`src/rtl/mc_ctrl_pkg.sv`:
```
// Shared encodings for the multi-cycle MIPS controller: states, opcodes, control fields.
// Purely declarative; no latency or flow-control behaviour lives here.
package mc_ctrl_pkg;

  typedef enum logic [2:0] {
    S_FETCH  = 3'd0,
    S_DECODE = 3'd1,
    S_EXEC   = 3'd2,
    S_MEM    = 3'd3,
    S_WB     = 3'd4
  } state_t;

  localparam logic [5:0] OP_RTYPE = 6'h00;
  localparam logic [5:0] OP_ORI   = 6'h0D;
  localparam logic [5:0] OP_LW    = 6'h23;
  localparam logic [5:0] OP_SW    = 6'h2B;
  localparam logic [5:0] OP_BEQ   = 6'h04;
  localparam logic [5:0] OP_LUI   = 6'h0F;
  localparam logic [5:0] OP_JAL   = 6'h03;

  localparam logic [5:0] FN_ADDU  = 6'h21;
  localparam logic [5:0] FN_SUBU  = 6'h23;
  localparam logic [5:0] FN_JR    = 6'h08;

  localparam logic [3:0] ALU_IDLE = 4'b0000;
  localparam logic [3:0] ALU_ADD  = 4'b0010;
  localparam logic [3:0] ALU_SUB  = 4'b0110;
  localparam logic [3:0] ALU_OR   = 4'b0001;

  localparam logic [1:0] EXT_ZERO = 2'b00;
  localparam logic [1:0] EXT_LUI  = 2'b01;
  localparam logic [1:0] EXT_SIGN = 2'b10;
  localparam logic [1:0] EXT_SHL2 = 2'b11;

  localparam logic [1:0] DST_RT   = 2'b00;
  localparam logic [1:0] DST_RD   = 2'b01;
  localparam logic [1:0] DST_RA   = 2'b10;

  localparam logic [1:0] WB_ALU   = 2'b00;
  localparam logic [1:0] WB_MEM   = 2'b01;
  localparam logic [1:0] WB_PC    = 2'b10;

  localparam logic [1:0] PC_PLUS4 = 2'b00;
  localparam logic [1:0] PC_BRANCH = 2'b01;
  localparam logic [1:0] PC_JUMP  = 2'b10;
  localparam logic [1:0] PC_REG   = 2'b11;

  typedef enum logic [3:0] {
    I_ADDU, I_SUBU, I_JR, I_ORI, I_LW, I_SW, I_BEQ, I_LUI, I_JAL, I_UNK
  } instr_t;

  typedef struct packed {
    logic       pc_write;
    logic [1:0] pc_sel;
    logic       ir_write;
    logic       reg_write;
    logic [1:0] reg_dst;
    logic [1:0] mem_to_reg;
    logic       mem_read;
    logic       mem_write;
    logic       alu_src;
    logic [3:0] alu_ctrl;
    logic [1:0] ext_op;
  } ctrl_t;

  // Immediate extension is a property of the instruction alone, so DECODE and EXEC share it.
  function automatic logic [1:0] ext_sel(input instr_t i);
    case (i)
      I_LUI:       return EXT_LUI;
      I_LW, I_SW:  return EXT_SIGN;
      I_BEQ:       return EXT_SHL2;
      default:     return EXT_ZERO;
    endcase
  endfunction

endpackage

```
`src/rtl/mc_decode.sv`:
```
// Combinational map from {state, op, func, zero} to the datapath control bundle.
// Zero latency; no flow control (ready gating is applied by the parent).
module mc_decode
  import mc_ctrl_pkg::*;
(
  input  state_t     state,
  input  logic [5:0] op,
  input  logic [5:0] func,
  input  logic       zero,
  output instr_t     instr,
  output ctrl_t      ctrl
);

  always_comb begin
    instr = I_UNK;
    case (op)
      OP_RTYPE: begin
        case (func)
          FN_ADDU: instr = I_ADDU;
          FN_SUBU: instr = I_SUBU;
          FN_JR:   instr = I_JR;
          default: instr = I_UNK;
        endcase
      end
      OP_ORI:  instr = I_ORI;
      OP_LW:   instr = I_LW;
      OP_SW:   instr = I_SW;
      OP_BEQ:  instr = I_BEQ;
      OP_LUI:  instr = I_LUI;
      OP_JAL:  instr = I_JAL;
      default: instr = I_UNK;
    endcase
  end

  always_comb begin
    ctrl = '0;
    case (state)
      S_FETCH: begin
        ctrl.ir_write = 1'b1;
        ctrl.pc_write = 1'b1;
        ctrl.pc_sel   = PC_PLUS4;
      end
      S_DECODE: ctrl.ext_op = ext_sel(instr);
      S_EXEC: begin
        ctrl.ext_op = ext_sel(instr);
        case (instr)
          I_ADDU: ctrl.alu_ctrl = ALU_ADD;
          I_SUBU: ctrl.alu_ctrl = ALU_SUB;
          I_ORI: begin
            ctrl.alu_ctrl = ALU_OR;
            ctrl.alu_src  = 1'b1;
          end
          I_LUI, I_LW, I_SW: begin
            ctrl.alu_ctrl = ALU_ADD;
            ctrl.alu_src  = 1'b1;
          end
          I_BEQ: begin
            ctrl.alu_ctrl = ALU_SUB;
            ctrl.pc_write = zero;
            ctrl.pc_sel   = PC_BRANCH;
          end
          I_JAL: begin
            ctrl.pc_write   = 1'b1;
            ctrl.pc_sel     = PC_JUMP;
            ctrl.reg_write  = 1'b1;
            ctrl.reg_dst    = DST_RA;
            ctrl.mem_to_reg = WB_PC;
          end
          I_JR: begin
            ctrl.pc_write = 1'b1;
            ctrl.pc_sel   = PC_REG;
          end
          default: ctrl = '0;
        endcase
      end
      S_MEM: begin
        // Address computation stays live for the whole access.
        ctrl.alu_ctrl  = ALU_ADD;
        ctrl.alu_src   = 1'b1;
        ctrl.ext_op    = EXT_SIGN;
        ctrl.mem_read  = (instr == I_LW);
        ctrl.mem_write = (instr == I_SW);
      end
      S_WB: begin
        ctrl.reg_write = 1'b1;
        case (instr)
          I_ADDU, I_SUBU: ctrl.reg_dst    = DST_RD;
          I_LW:           ctrl.mem_to_reg = WB_MEM;
          default:        ctrl.reg_dst    = DST_RT;
        endcase
      end
      default: ctrl = '0;
    endcase
  end

endmodule

```
`src/rtl/mc_controller.sv`:
```
// Multi-cycle MIPS control FSM (FETCH/DECODE/EXEC/MEM/WB) with opcode latch and retire counter.
// Outputs are combinational from state; FETCH stalls on imem_ready, MEM holds strobes until dmem_ready.
module mc_controller
  import mc_ctrl_pkg::*;
#(
  parameter bit MEM_HS = 1'b1,
  parameter int CNT_W  = 32
) (
  input  logic             clk,
  input  logic             reset,
  input  logic [31:0]      Instr,
  input  logic             imem_ready,
  input  logic             dmem_ready,
  input  logic             Zero,
  output logic             PCWrite,
  output logic [1:0]       PCSel,
  output logic             IRWrite,
  output logic             RegWrite,
  output logic [1:0]       RegDst,
  output logic [1:0]       MemtoReg,
  output logic             MemRead,
  output logic             MemWrite,
  output logic             ALUSrc,
  output logic [3:0]       ALUCtrl,
  output logic [1:0]       ExtOp,
  output logic [2:0]       state,
  output logic             instr_done,
  output logic [CNT_W-1:0] instr_count
);

  state_t           state_q, state_d;
  logic [5:0]       op_q, func_q;
  logic [CNT_W-1:0] count_q;
  instr_t           instr;
  ctrl_t            ctrl, ctrl_o;
  logic             imem_ok, dmem_ok, done;
  logic             unused_instr_bits;

  assign unused_instr_bits = ^Instr[25:6];
  assign imem_ok = MEM_HS ? imem_ready : 1'b1;
  assign dmem_ok = MEM_HS ? dmem_ready : 1'b1;

  mc_decode u_decode (
    .state (state_q),
    .op    (op_q),
    .func  (func_q),
    .zero  (Zero),
    .instr (instr),
    .ctrl  (ctrl)
  );

  always_comb begin
    state_d = state_q;
    done    = 1'b0;
    case (state_q)
      S_FETCH:  if (imem_ok) state_d = S_DECODE;
      S_DECODE: begin
        if (instr == I_UNK) begin
          state_d = S_FETCH;
          done    = 1'b1;
        end else begin
          state_d = S_EXEC;
        end
      end
      S_EXEC: begin
        case (instr)
          I_BEQ, I_JAL, I_JR: begin
            state_d = S_FETCH;
            done    = 1'b1;
          end
          I_LW, I_SW: state_d = S_MEM;
          default:    state_d = S_WB;
        endcase
      end
      S_MEM: begin
        if (dmem_ok) begin
          if (instr == I_LW) begin
            state_d = S_WB;
          end else begin
            state_d = S_FETCH;
            done    = 1'b1;
          end
        end
      end
      S_WB: begin
        state_d = S_FETCH;
        done    = 1'b1;
      end
      default: state_d = S_FETCH;
    endcase
  end

  always_ff @(posedge clk) begin
    if (reset) begin
      state_q <= S_FETCH;
      op_q    <= '0;
      func_q  <= '0;
      count_q <= '0;
    end else begin
      state_q <= state_d;
      if (state_q == S_FETCH && imem_ok) begin
        op_q   <= Instr[31:26];
        func_q <= Instr[5:0];
      end
      if (done) count_q <= count_q + CNT_W'(1);
    end
  end

  // Reset and an un-acked fetch both force every enable low, not just the strobes.
  assign ctrl_o = (reset || (state_q == S_FETCH && !imem_ok)) ? '0 : ctrl;

  assign PCWrite     = ctrl_o.pc_write;
  assign PCSel       = ctrl_o.pc_sel;
  assign IRWrite     = ctrl_o.ir_write;
  assign RegWrite    = ctrl_o.reg_write;
  assign RegDst      = ctrl_o.reg_dst;
  assign MemtoReg    = ctrl_o.mem_to_reg;
  assign MemRead     = ctrl_o.mem_read;
  assign MemWrite    = ctrl_o.mem_write;
  assign ALUSrc      = ctrl_o.alu_src;
  assign ALUCtrl     = ctrl_o.alu_ctrl;
  assign ExtOp       = ctrl_o.ext_op;
  assign state       = reset ? 3'd0 : state_q;
  assign instr_done  = done & ~reset;
  assign instr_count = reset ? '0 : count_q;

endmodule

```
`config.mk`:
```
export PLATFORM = asap7
export DESIGN_NAME = mc_controller
export DESIGN_NICKNAME = d
export VERILOG_FILES = /design/src/rtl/mc_ctrl_pkg.sv /design/src/rtl/mc_decode.sv /design/src/rtl/mc_controller.sv
export SDC_FILE = /design/constraint.sdc
export NUM_CORES = 1
export LEC_CHECK = 0
export ABC_CLOCK_PERIOD_IN_PS = 340
export BUFFER_PORTS_ARGS = -buffer_cell BUFx2_ASAP7_75t_R
export CAP_MARGIN = 10
export CORE_MARGIN = 1
export CORE_UTILIZATION = 45
export CORNER = BC
export DETAILED_ROUTE_END_ITERATION = 8
export PLACE_DENSITY = 0.75
export SYNTH_ARGS = -nofsm -noshare
export SYNTH_HDL_FRONTEND = slang
export SYNTH_SLANG_ARGS = --single-unit
```
`constraint.sdc`:
```
# times in ps, capacitances in fF
create_clock -name clk -period 340 [get_ports clk]
set_input_delay 51 -clock clk [delete_from_list [all_inputs] [get_ports clk]]
set_output_delay 51 -clock clk [all_outputs]
set_load 2 [all_outputs]
```
==> flow_summary.toml, run 1 <==
[synthesis]
yosys.area.top_type = "DFFHQNx1"
syn_inst = 394
yosysSeqAreaShare_pct = 30.3
yosys_register_bits = 47
syn-cell-area_um2 = 45.3
syn_area_per_cell_um2 = 0.115
ys_types = 29
synth_top_area_share_pct = 30.3
yosys_warnings = 1
synthesis.nets = 431
synth.area.top_cells = "DFFHQNx1 (30%), NOR2x1 (8.5%), OAI21x1 (5.9%)"

[place]
dp_hpwl_um = 677
gp_routability_congestion = 0.568
io_buffers = 69

[hold_path]
min_path_type = "input pin to flop"

[final_layout]
final_cell_mix = "BUFx2 (75), DFFHQNx1 (47), NOR2x1 (44), INVx1 (36), AO21x1 (27)"
fillers = 545
final_util_pct = 52.8
syn_to_final_growth_pct = 13.3
drive_above_1_share_pct = 32.5
nets = 482
mostFrequentLayoutCell = "BUFx2"
diodes = 0

[clock_network]
clock_sinks = 47
clk_pin_slew_ps = 34
cts_buffer_depth = 2
postCtsSetupBuffers = 0
cts_tree = "done"
cts_resized = 0
root_buffer = "BUFx2"
clock_latency_ps = 43
cts_hold_buffers = 0
htree_levels = 2
cts_inserted_buffers = 5

[sta]
rsz0062_at_grt = "false"
worst_pin_slew_ps = 89.7
setup_tns_ps = 0
fin_crit_ps = 327
max_freq_mhz = 3060
skew_ps = 5.09
period_share_pct = 96.2
max_slew_margin_pct = 72.0
setup_viol = 0
finalHoldViolations = 0
slew_violations = 0

[die]
coreArea_um2 = 97.1
ioPinCount = 91
num_rows = 36
die_h_um = 12.0
start_util_pct = 46.6
die_w_um = 12.0
dieArea_um2 = 145

[worst_setup_path]
path_class = "flop to output port"
cp.required_ps = 289
critPathArrivalTime_ps = 276
endpoint_kind = "output port"
startpoint_type = "flop"
critPathMaxFanout = 10

[routing]
drt_pass1_iterations = 4
drt_iter0_markers = 113
via_per_inst = 7.08
totalWireLength_um = 895
drc_errors = 0
wl_per_cell_um = 1.73
final_antenna_net_count = 0
via_count = 3666

[global_routing]
track_usage_pct = 7.48
grt_pass1_vias = 3498
grt_pass1_wl_mm = 1.50
grt.overflow.total = 0
grt_max_degree = 40

[pwr]
cellPowerDensity_nw_per_um2 = 12000
p_leak_nw = 31.6
peakVddDrop_mv = 4.30

[job]
drv_cap = 0

[status]
status = "completed"
==> report_power, final <==
| part | switching, W | internal [W] | leakage [nW] | total (W) |
|---|---|---|---|---|
| registers | 0.0000314 | 0.000236 | 7.70 | 0.000268 |
| clock network | 0.0000717 | 0.0000336 | 0.429 | 0.000105 |
| logic | 0.000133 | 0.000107 | 23.5 | 0.000241 |
| total | 0.000236 | 0.000377 | 31.6 | 0.000614 |
==> flip-flops by register name, indices dropped and copies added, names as in the netlist <==
register	cells
op_q	6
state_q	3
count_q	32
func_q	6
==> kinds of logic (layout without fill, tap and decap cells) <==
family	Yosys count	after routing	share of synthesized area, %
other cells	1	1	0.0966
buf+inv	65	117	8.31
compound gates	93	93	22.7
xor+xnor	2	2	0.709
simple gates	186	186	37.9
flops	47	47	30.3
==> metal layers <==
layer	vias up	global-route usage [%]	wire length [um]
M7	-	0	0
M6	0	0	0
M5	0	2.36	35
M4	45	1.85	74
M3	185	15.2	432
M2	1951	16.9	353
M1	1485	-	-
==> layout make-up <==
type / count / area [um^2] / share of cell area, %
timing repair buffer: 73 / 5.44 / 10.6
clock buffer: 7 / 0.554 / 1.08
multi-input combinational: 281 / 27.7 / 54.1
inverter: 36 / 1.57 / 3.07
tie: 1 / 0.0437 / 0.0853
sequential: 47 / 13.7 / 26.7
clock inverter: 1 / 0.102 / 0.199
tap: 72 / 2.10 / 4.10
==> critical path, stage by stage, from the launching register on <==
cell	delay, ps
DFFHQNx1	62
AND2x2	28
AND5x1	29
OR3x1	29
AOI21x1	15
OAI21x1	28
AND2x2	24
BUFx2	15
==> cells in the mapped netlist <==
master    number
DFFHQNx1      47
AO21x1        27
OR5x1          5
AND5x1         4
AOI221x1       2
AND4x1        14
INVx1         36
OA211x2       22
AOI21x1        2
NOR3x1         2
XOR2x2         1
BUFx6f         1
TIELOx1        1
AND3x1        19
OR2x2         10
OR3x2          1
OA21x2         9
AO221x1        3
XNOR2x2        1
AOI211x1       1
OR4x1         17
AO22x1         2
AO32x1         2
OR3x1         26
OAI21x1       23
AND2x2        20
BUFx2         28
NAND2x1       24
NOR2x1        44
==> path summary, 6_finish.rpt <==
path	startpoint	to	slack, ps	cells after the start
worst min register to register	count_q[21]	count_q[21]	46	1
worst max register to register	count_q[0]	count_q[28]	50	7
worst max-delay path	op_q[4]	instr_done	13	7
worst min-delay path	Instr[0]	func_q[0]	26	2
==> stage by stage <==
stage / hold WS [ps] / cells / worst slack, ps / cell area, um^2 / total power (W)
after global placement: 44.0 / 510 / 56.3 / 50.6 / 0.000513
after detailed placement: 45.1 / 510 / 55.1 / 50.6 / 0.000516
after CTS: 25.8 / 518 / 13.6 / 51.3 / 0.000614
after global routing: 23.9 / 518 / 0.817 / 51.3 / 0.000634
after floorplan: 42.0 / 394 / 73.8 / 45.3 / 0.000491
final: 25.7 / 518 / 12.8 / 51.3 / 0.000614
Note: power is estimated with default switching activity, not from simulation.
==> run 2: changes to the inputs <==
CORE_ASPECT_RATIO = 1.4   (was unset)
CORE_UTILIZATION = 30   (was 45)
PLACE_DENSITY = 0.57   (was 0.75)
==> run 2 against run 1 <==
  * Sequential power down 1%
  * Sequential share of layout area down 0.83 points
  * Routed wire length up 7.6%
  * Flip-flop and latch count unchanged
  * Cell area up 3.2%
  * Critical endpoint unchanged
  * Largest cell class unchanged
==> flow_summary.toml, run 2 (synthesized netlist as in run 1, its figures left out) <==
[routing]
via_per_inst = 6.57
drc_errors = 0
wl_per_cell_um = 1.74
drt_pass1_iterations = 3
drt_iter0_markers = 123
final_antenna_net_count = 0
via_count = 3628
totalWireLength_um = 963

[pwr]
cellPowerDensity_nw_per_um2 = 12300
p_leak_nw = 32.1
peakVddDrop_mv = 3.03

[sta]
rsz0062_at_grt = "false"
slew_violations = 0
fin_crit_ps = 327
holdWs_ps = 24.5
skew_ps = 3.65
max_slew_margin_pct = 75.7
setup_viol = 0
setup_tns_ps = 0
max_freq_mhz = 3060
worst_pin_slew_ps = 77.8
period_share_pct = 96.2
setup_ws_ps = 12.9
finalHoldViolations = 0

[clock_network]
postCtsSetupBuffers = 0
cts_resized = 0
cts_tree = "done"
cts_inserted_buffers = 5
clk_pin_slew_ps = 22
clock_sinks = 47
cts_buffer_depth = 2
cts_hold_buffers = 0
htree_levels = 2
clock_latency_ps = 45
root_buffer = "BUFx4"

[place]
place_inst = 544
gp_routability_congestion = 0.507
io_buffers = 69
place_area_um2 = 51.7
dp_hpwl_um = 738
dp_slack_ps = 54.9

[status]
status = "completed"

[final_layout]
nets = 482
mostFrequentLayoutCell = "BUFx2"
largest_register_ff_count = 32
final_cell_mix = "BUFx2 (69), DFFHQNx1 (47), NOR2x1 (44), INVx1 (36), AO21x1 (27)"
top_register = "count_q"
diodes = 0
reg_top3 = "count_q x32, func_q x6, op_q x6"
syn_to_final_growth_pct = 16.9
fillers = 785
stdcell_area_um2 = 52.9
fin_cells = 552
drive_above_1_share_pct = 32.5

[hold_path]
min_path_type = "input pin to flop"
worstHoldPathCells = 2
min_to = "op_q[5]"
hold_start = "Instr[31]"

[die]
die_h_um = 16.5
ioPinCount = 91
num_rows = 53
dieArea_um2 = 205
start_util_pct = 30.7
die_w_um = 12.4
coreArea_um2 = 148

[worst_setup_path]
reg2reg_to = "count_q[31]"
critPathMaxFanout = 10
regToRegSetupSlack_ps = 55
startpoint_type = "flop"
r2r_cells = 7
cp.required_ps = 289
r2r-start = "count_q[0]"
path_class = "flop to output port"
endpoint_kind = "output port"
critPathArrivalTime_ps = 276

[global_routing]
track_usage_pct = 5.72
grt_pass1_wl_mm = 1.57
grt.overflow.total = 0
grt_max_degree = 40
grt_pass1_vias = 3439

[job]
drv_cap = 0
run 2: cell count changes in the layout (fill, tap and decap cells not counted):
cell	delta
BUFx4	+5
BUFx3	-2
INVx5	-1
BUFx2	-6
CKINVDCx5p33	+1
BUFx12	+1
BUFx6f	+2
run 2: how the worst max path moves through the flow:
| stage | from | to | slack [ps] | cells past startpoint |
|---|---|---|---|---|
| after floorplan | count_q[0] | count_q[31] | 74 | 8 |
| final | op_q[4] | instr_done | 13 | 7 |
| after global placement | count_q[0] | count_q[28] | 56 | 7 |
| after CTS | op_q[4] | instr_done | 12 | 7 |
| after detailed placement | count_q[0] | count_q[28] | 55 | 7 |
| after global routing | op_q[4] | instr_done | 2 | 7 |
run 2: power by group:
part           leakage [nW]  switching (W)  internal [W]
clock network         0.790      0.0000752     0.0000653
logic                  23.6       0.000137      0.000106
registers              7.70      0.0000286      0.000236
run 2: stage by stage:
stage | power [W] | util [%]
6_report | 0.000648 | 35.8
5_1_grt | 0.000668 | 35.8
4_1_cts | 0.000651 | 35.8
3_5_place_dp | 0.000516 | 35.0
3_3_place_gp | 0.000514 | 35.0
2_1_floorplan | 0.000491 | -
run 2: routing by layer:
layer,global-route usage (%),share of wire (%),up-vias,wire length [um]
M3,12.1,53,175,509
M4,1.31,6.5,45,63
M6,0,0,0,0
M1,-,-,1485,-
M5,2.08,3.8,0,37
M7,0,0,-,0
M2,12.2,36,1923,351
run 2: cell type report:
type	instances	area [um^2]	share of cell area, %
Tie cell	1	0.0437	0.0827
Clock buffer	7	0.860	1.63
Multi-Input combinational cell	281	27.7	52.5
Tap cell	106	3.09	5.84
Inverter	36	1.57	2.98
Timing Repair Buffer	73	5.55	10.5
Sequential cell	47	13.7	25.9
Clock inverter	1	0.321	0.606
run 2: critical path, cell delays in order (launching register included):
cell and delay (ps):
DFFHQNx1 60, AND2x2 28, AND5x1 28, OR3x1 30, AOI21x1 14, OAI21x1 29
AND2x2 24, BUFx2 15
==> run 3: changes to the inputs <==
CORE_ASPECT_RATIO = 1.1   (was 1.4)
==> run 3 against run 2 <==
  * Clock skew rose by 0.29 ps
  * Die area shrank 0.32%
  * Final cell count fell by 2.2%
  * Via count up 0.14%
  * Utilization is 0.53 points lower
  * Count of clock-buffer cells in the layout fell by 2
  * Largest cell class unchanged
==> flow_summary.toml, run 3 (synthesized netlist as in run 1, its figures left out) <==
[final_layout]
mostFrequentLayoutCell = "BUFx2"
ff_latch_area_um2 = 13.7
diodes = 0
final_util_pct = 35.3
largest_register_ff_count = 32
fillers = 774
nets = 482
syn_to_final_growth_pct = 15.5
top_register = "count_q"
reg_top3 = "count_q x32, func_q x6, op_q x6"
multiInputGateArea_um2 = 27.7
final_cell_mix = "BUFx2 (69), DFFHQNx1 (46), NOR2x1 (44), INVx1 (36), AO21x1 (27)"
drive_above_1_share_pct = 32.7

[worst_setup_path]
endpoint_kind = "output port"
path_class = "flop to output port"
r2r-start = "count_q[0]"
slowest_stage = "DFFHQNx1"
path_depth = 7
path_buf_inv = 1
critPathMaxFanout = 10
crit_top_cell = "AND2x2"
worstSetupStartpoint = "op_q[3]"
crit_family = "simple AND/OR/NAND/NOR gates"
r2r_cells = 7
crit_path_cell_trace = "AND2x2 -> AND5x1 -> OR3x1 -> AOI21x1 -> OAI21x1 -> AND2x2 -> BUFx2"
critPathArrivalTime_ps = 276
cpPeakStageDelay_ps = 57
cp.required_ps = 289
startpoint_type = "flop"

[sta]
setup_tns_ps = 0
holdWs_ps = 23.0
slew_violations = 0
finalHoldViolations = 0
rsz0062_at_grt = "false"
period_share_pct = 96.1
worst_pin_slew_ps = 115
setup_viol = 0
skew_ps = 3.94
fin_crit_ps = 327
max_freq_mhz = 3060
max_slew_margin_pct = 64.1

[pwr]
cellPowerDensity_nw_per_um2 = 12100
peakVddDrop_mv = 2.31
p_leak_nw = 31.8

[place]
io_buffers = 69
gp_routability_congestion = 0.541
dp_hpwl_um = 746

[die]
dieArea_um2 = 204
die_h_um = 14.9
ioPinCount = 91
num_rows = 47
coreArea_um2 = 148
start_util_pct = 30.6
die_w_um = 13.7

[hold_path]
hold_start = "Instr[31]"
worstHoldPathCells = 2
min_path_type = "input pin to flop"

[global_routing]
global_route.usage.m2_pct = 12.3
m3_usage_pct = 11.9
grt.overflow.total = 0
grtUsagem4_pct = 1.52
track_usage_pct = 5.77
grt_pass1_wl_mm = 1.58
grt_pass1_vias = 3460
grt_max_degree = 43
busiest_layer = "M2"

[routing]
drc_errors = 0
wl_m3_um = 500
totalWireLength_um = 980
via_per_inst = 6.73
wl_per_cell_um = 1.81
drt-m2-wl_um = 382
final_antenna_net_count = 0
via_count = 3633
drt_iter0_markers = 55
wl_m4_um = 53
drt_pass1_iterations = 4

[clock_network]
clk_pin_slew_ps = 24
root_buffer = "BUFx4"
clock_sinks = 47
cts_tree = "done"
cts_buffer_depth = 2
cts_inserted_buffers = 5
clock_latency_ps = 46
cts_hold_buffers = 0
htree_levels = 2

[job]
drv_cap = 0

[status]
status = "completed"
## run 3: cell types whose count changed in the layout (fill, tap and decap cells not counted)
cell / delta
INVx3: +2
DFFHQNx1: -1
CKINVDCx5p33: -1
CKINVDCx6p67: +1
DFFHQNx2: +1
BUFx12: -1
BUFx4f: -1
BUFx6f: -2
BUFx3: +2
## run 3: path summary, 6_finish.rpt
check	slack [ps]	endpoint
max	13	instr_done
min	23	op_q[5]
max reg2reg	53	count_q[28]
min reg2reg	45	count_q[21]
## run 3: layout make-up
cell class | count | share of cell area, %
well taps | 94 | 5.24
clock inverters | 3 | 0.948
inverters | 36 | 3.01
tie cells | 1 | 0.0837
repair buffers | 73 | 10.4
flip-flops and latches | 47 | 26.2
clock buffers | 5 | 0.976
multi-input cells | 281 | 53.1
## run 3: per-stage QoR
stage | cell area, um^2 | instances | power [W] | worst slack [ps]
floorplan | 45.3 | 394 | 0.000491 | 73.8
global placement | 51.2 | 532 | 0.000516 | 54.7
detailed placement | 51.2 | 532 | 0.000517 | 54.9
CTS | 52.3 | 540 | 0.000636 | 10.1
global route | 52.3 | 540 | 0.000655 | 2.44
finish | 52.3 | 540 | 0.000634 | 13.1
## run 3: routing by layer
layer / up-vias / part of all wire, %
M7: - / 0
M6: 0 / 0
M5: 0 / 4.5
M4: 55 / 5.4
M3: 160 / 51
M2: 1933 / 39
M1: 1485 / -
## run 3: what timing repair did
item	4_1_cts	5_1_grt
resized for setup	0	1
setup endpoints to repair	0	1
hold endpoints to repair	0	0
setup buffers	0	0
## run 3: where the power goes
part / internal (W) / switching [W]
logic: 0.000107 / 0.000134
clock network: 0.0000427 / 0.0000818
registers: 0.000236 / 0.0000320
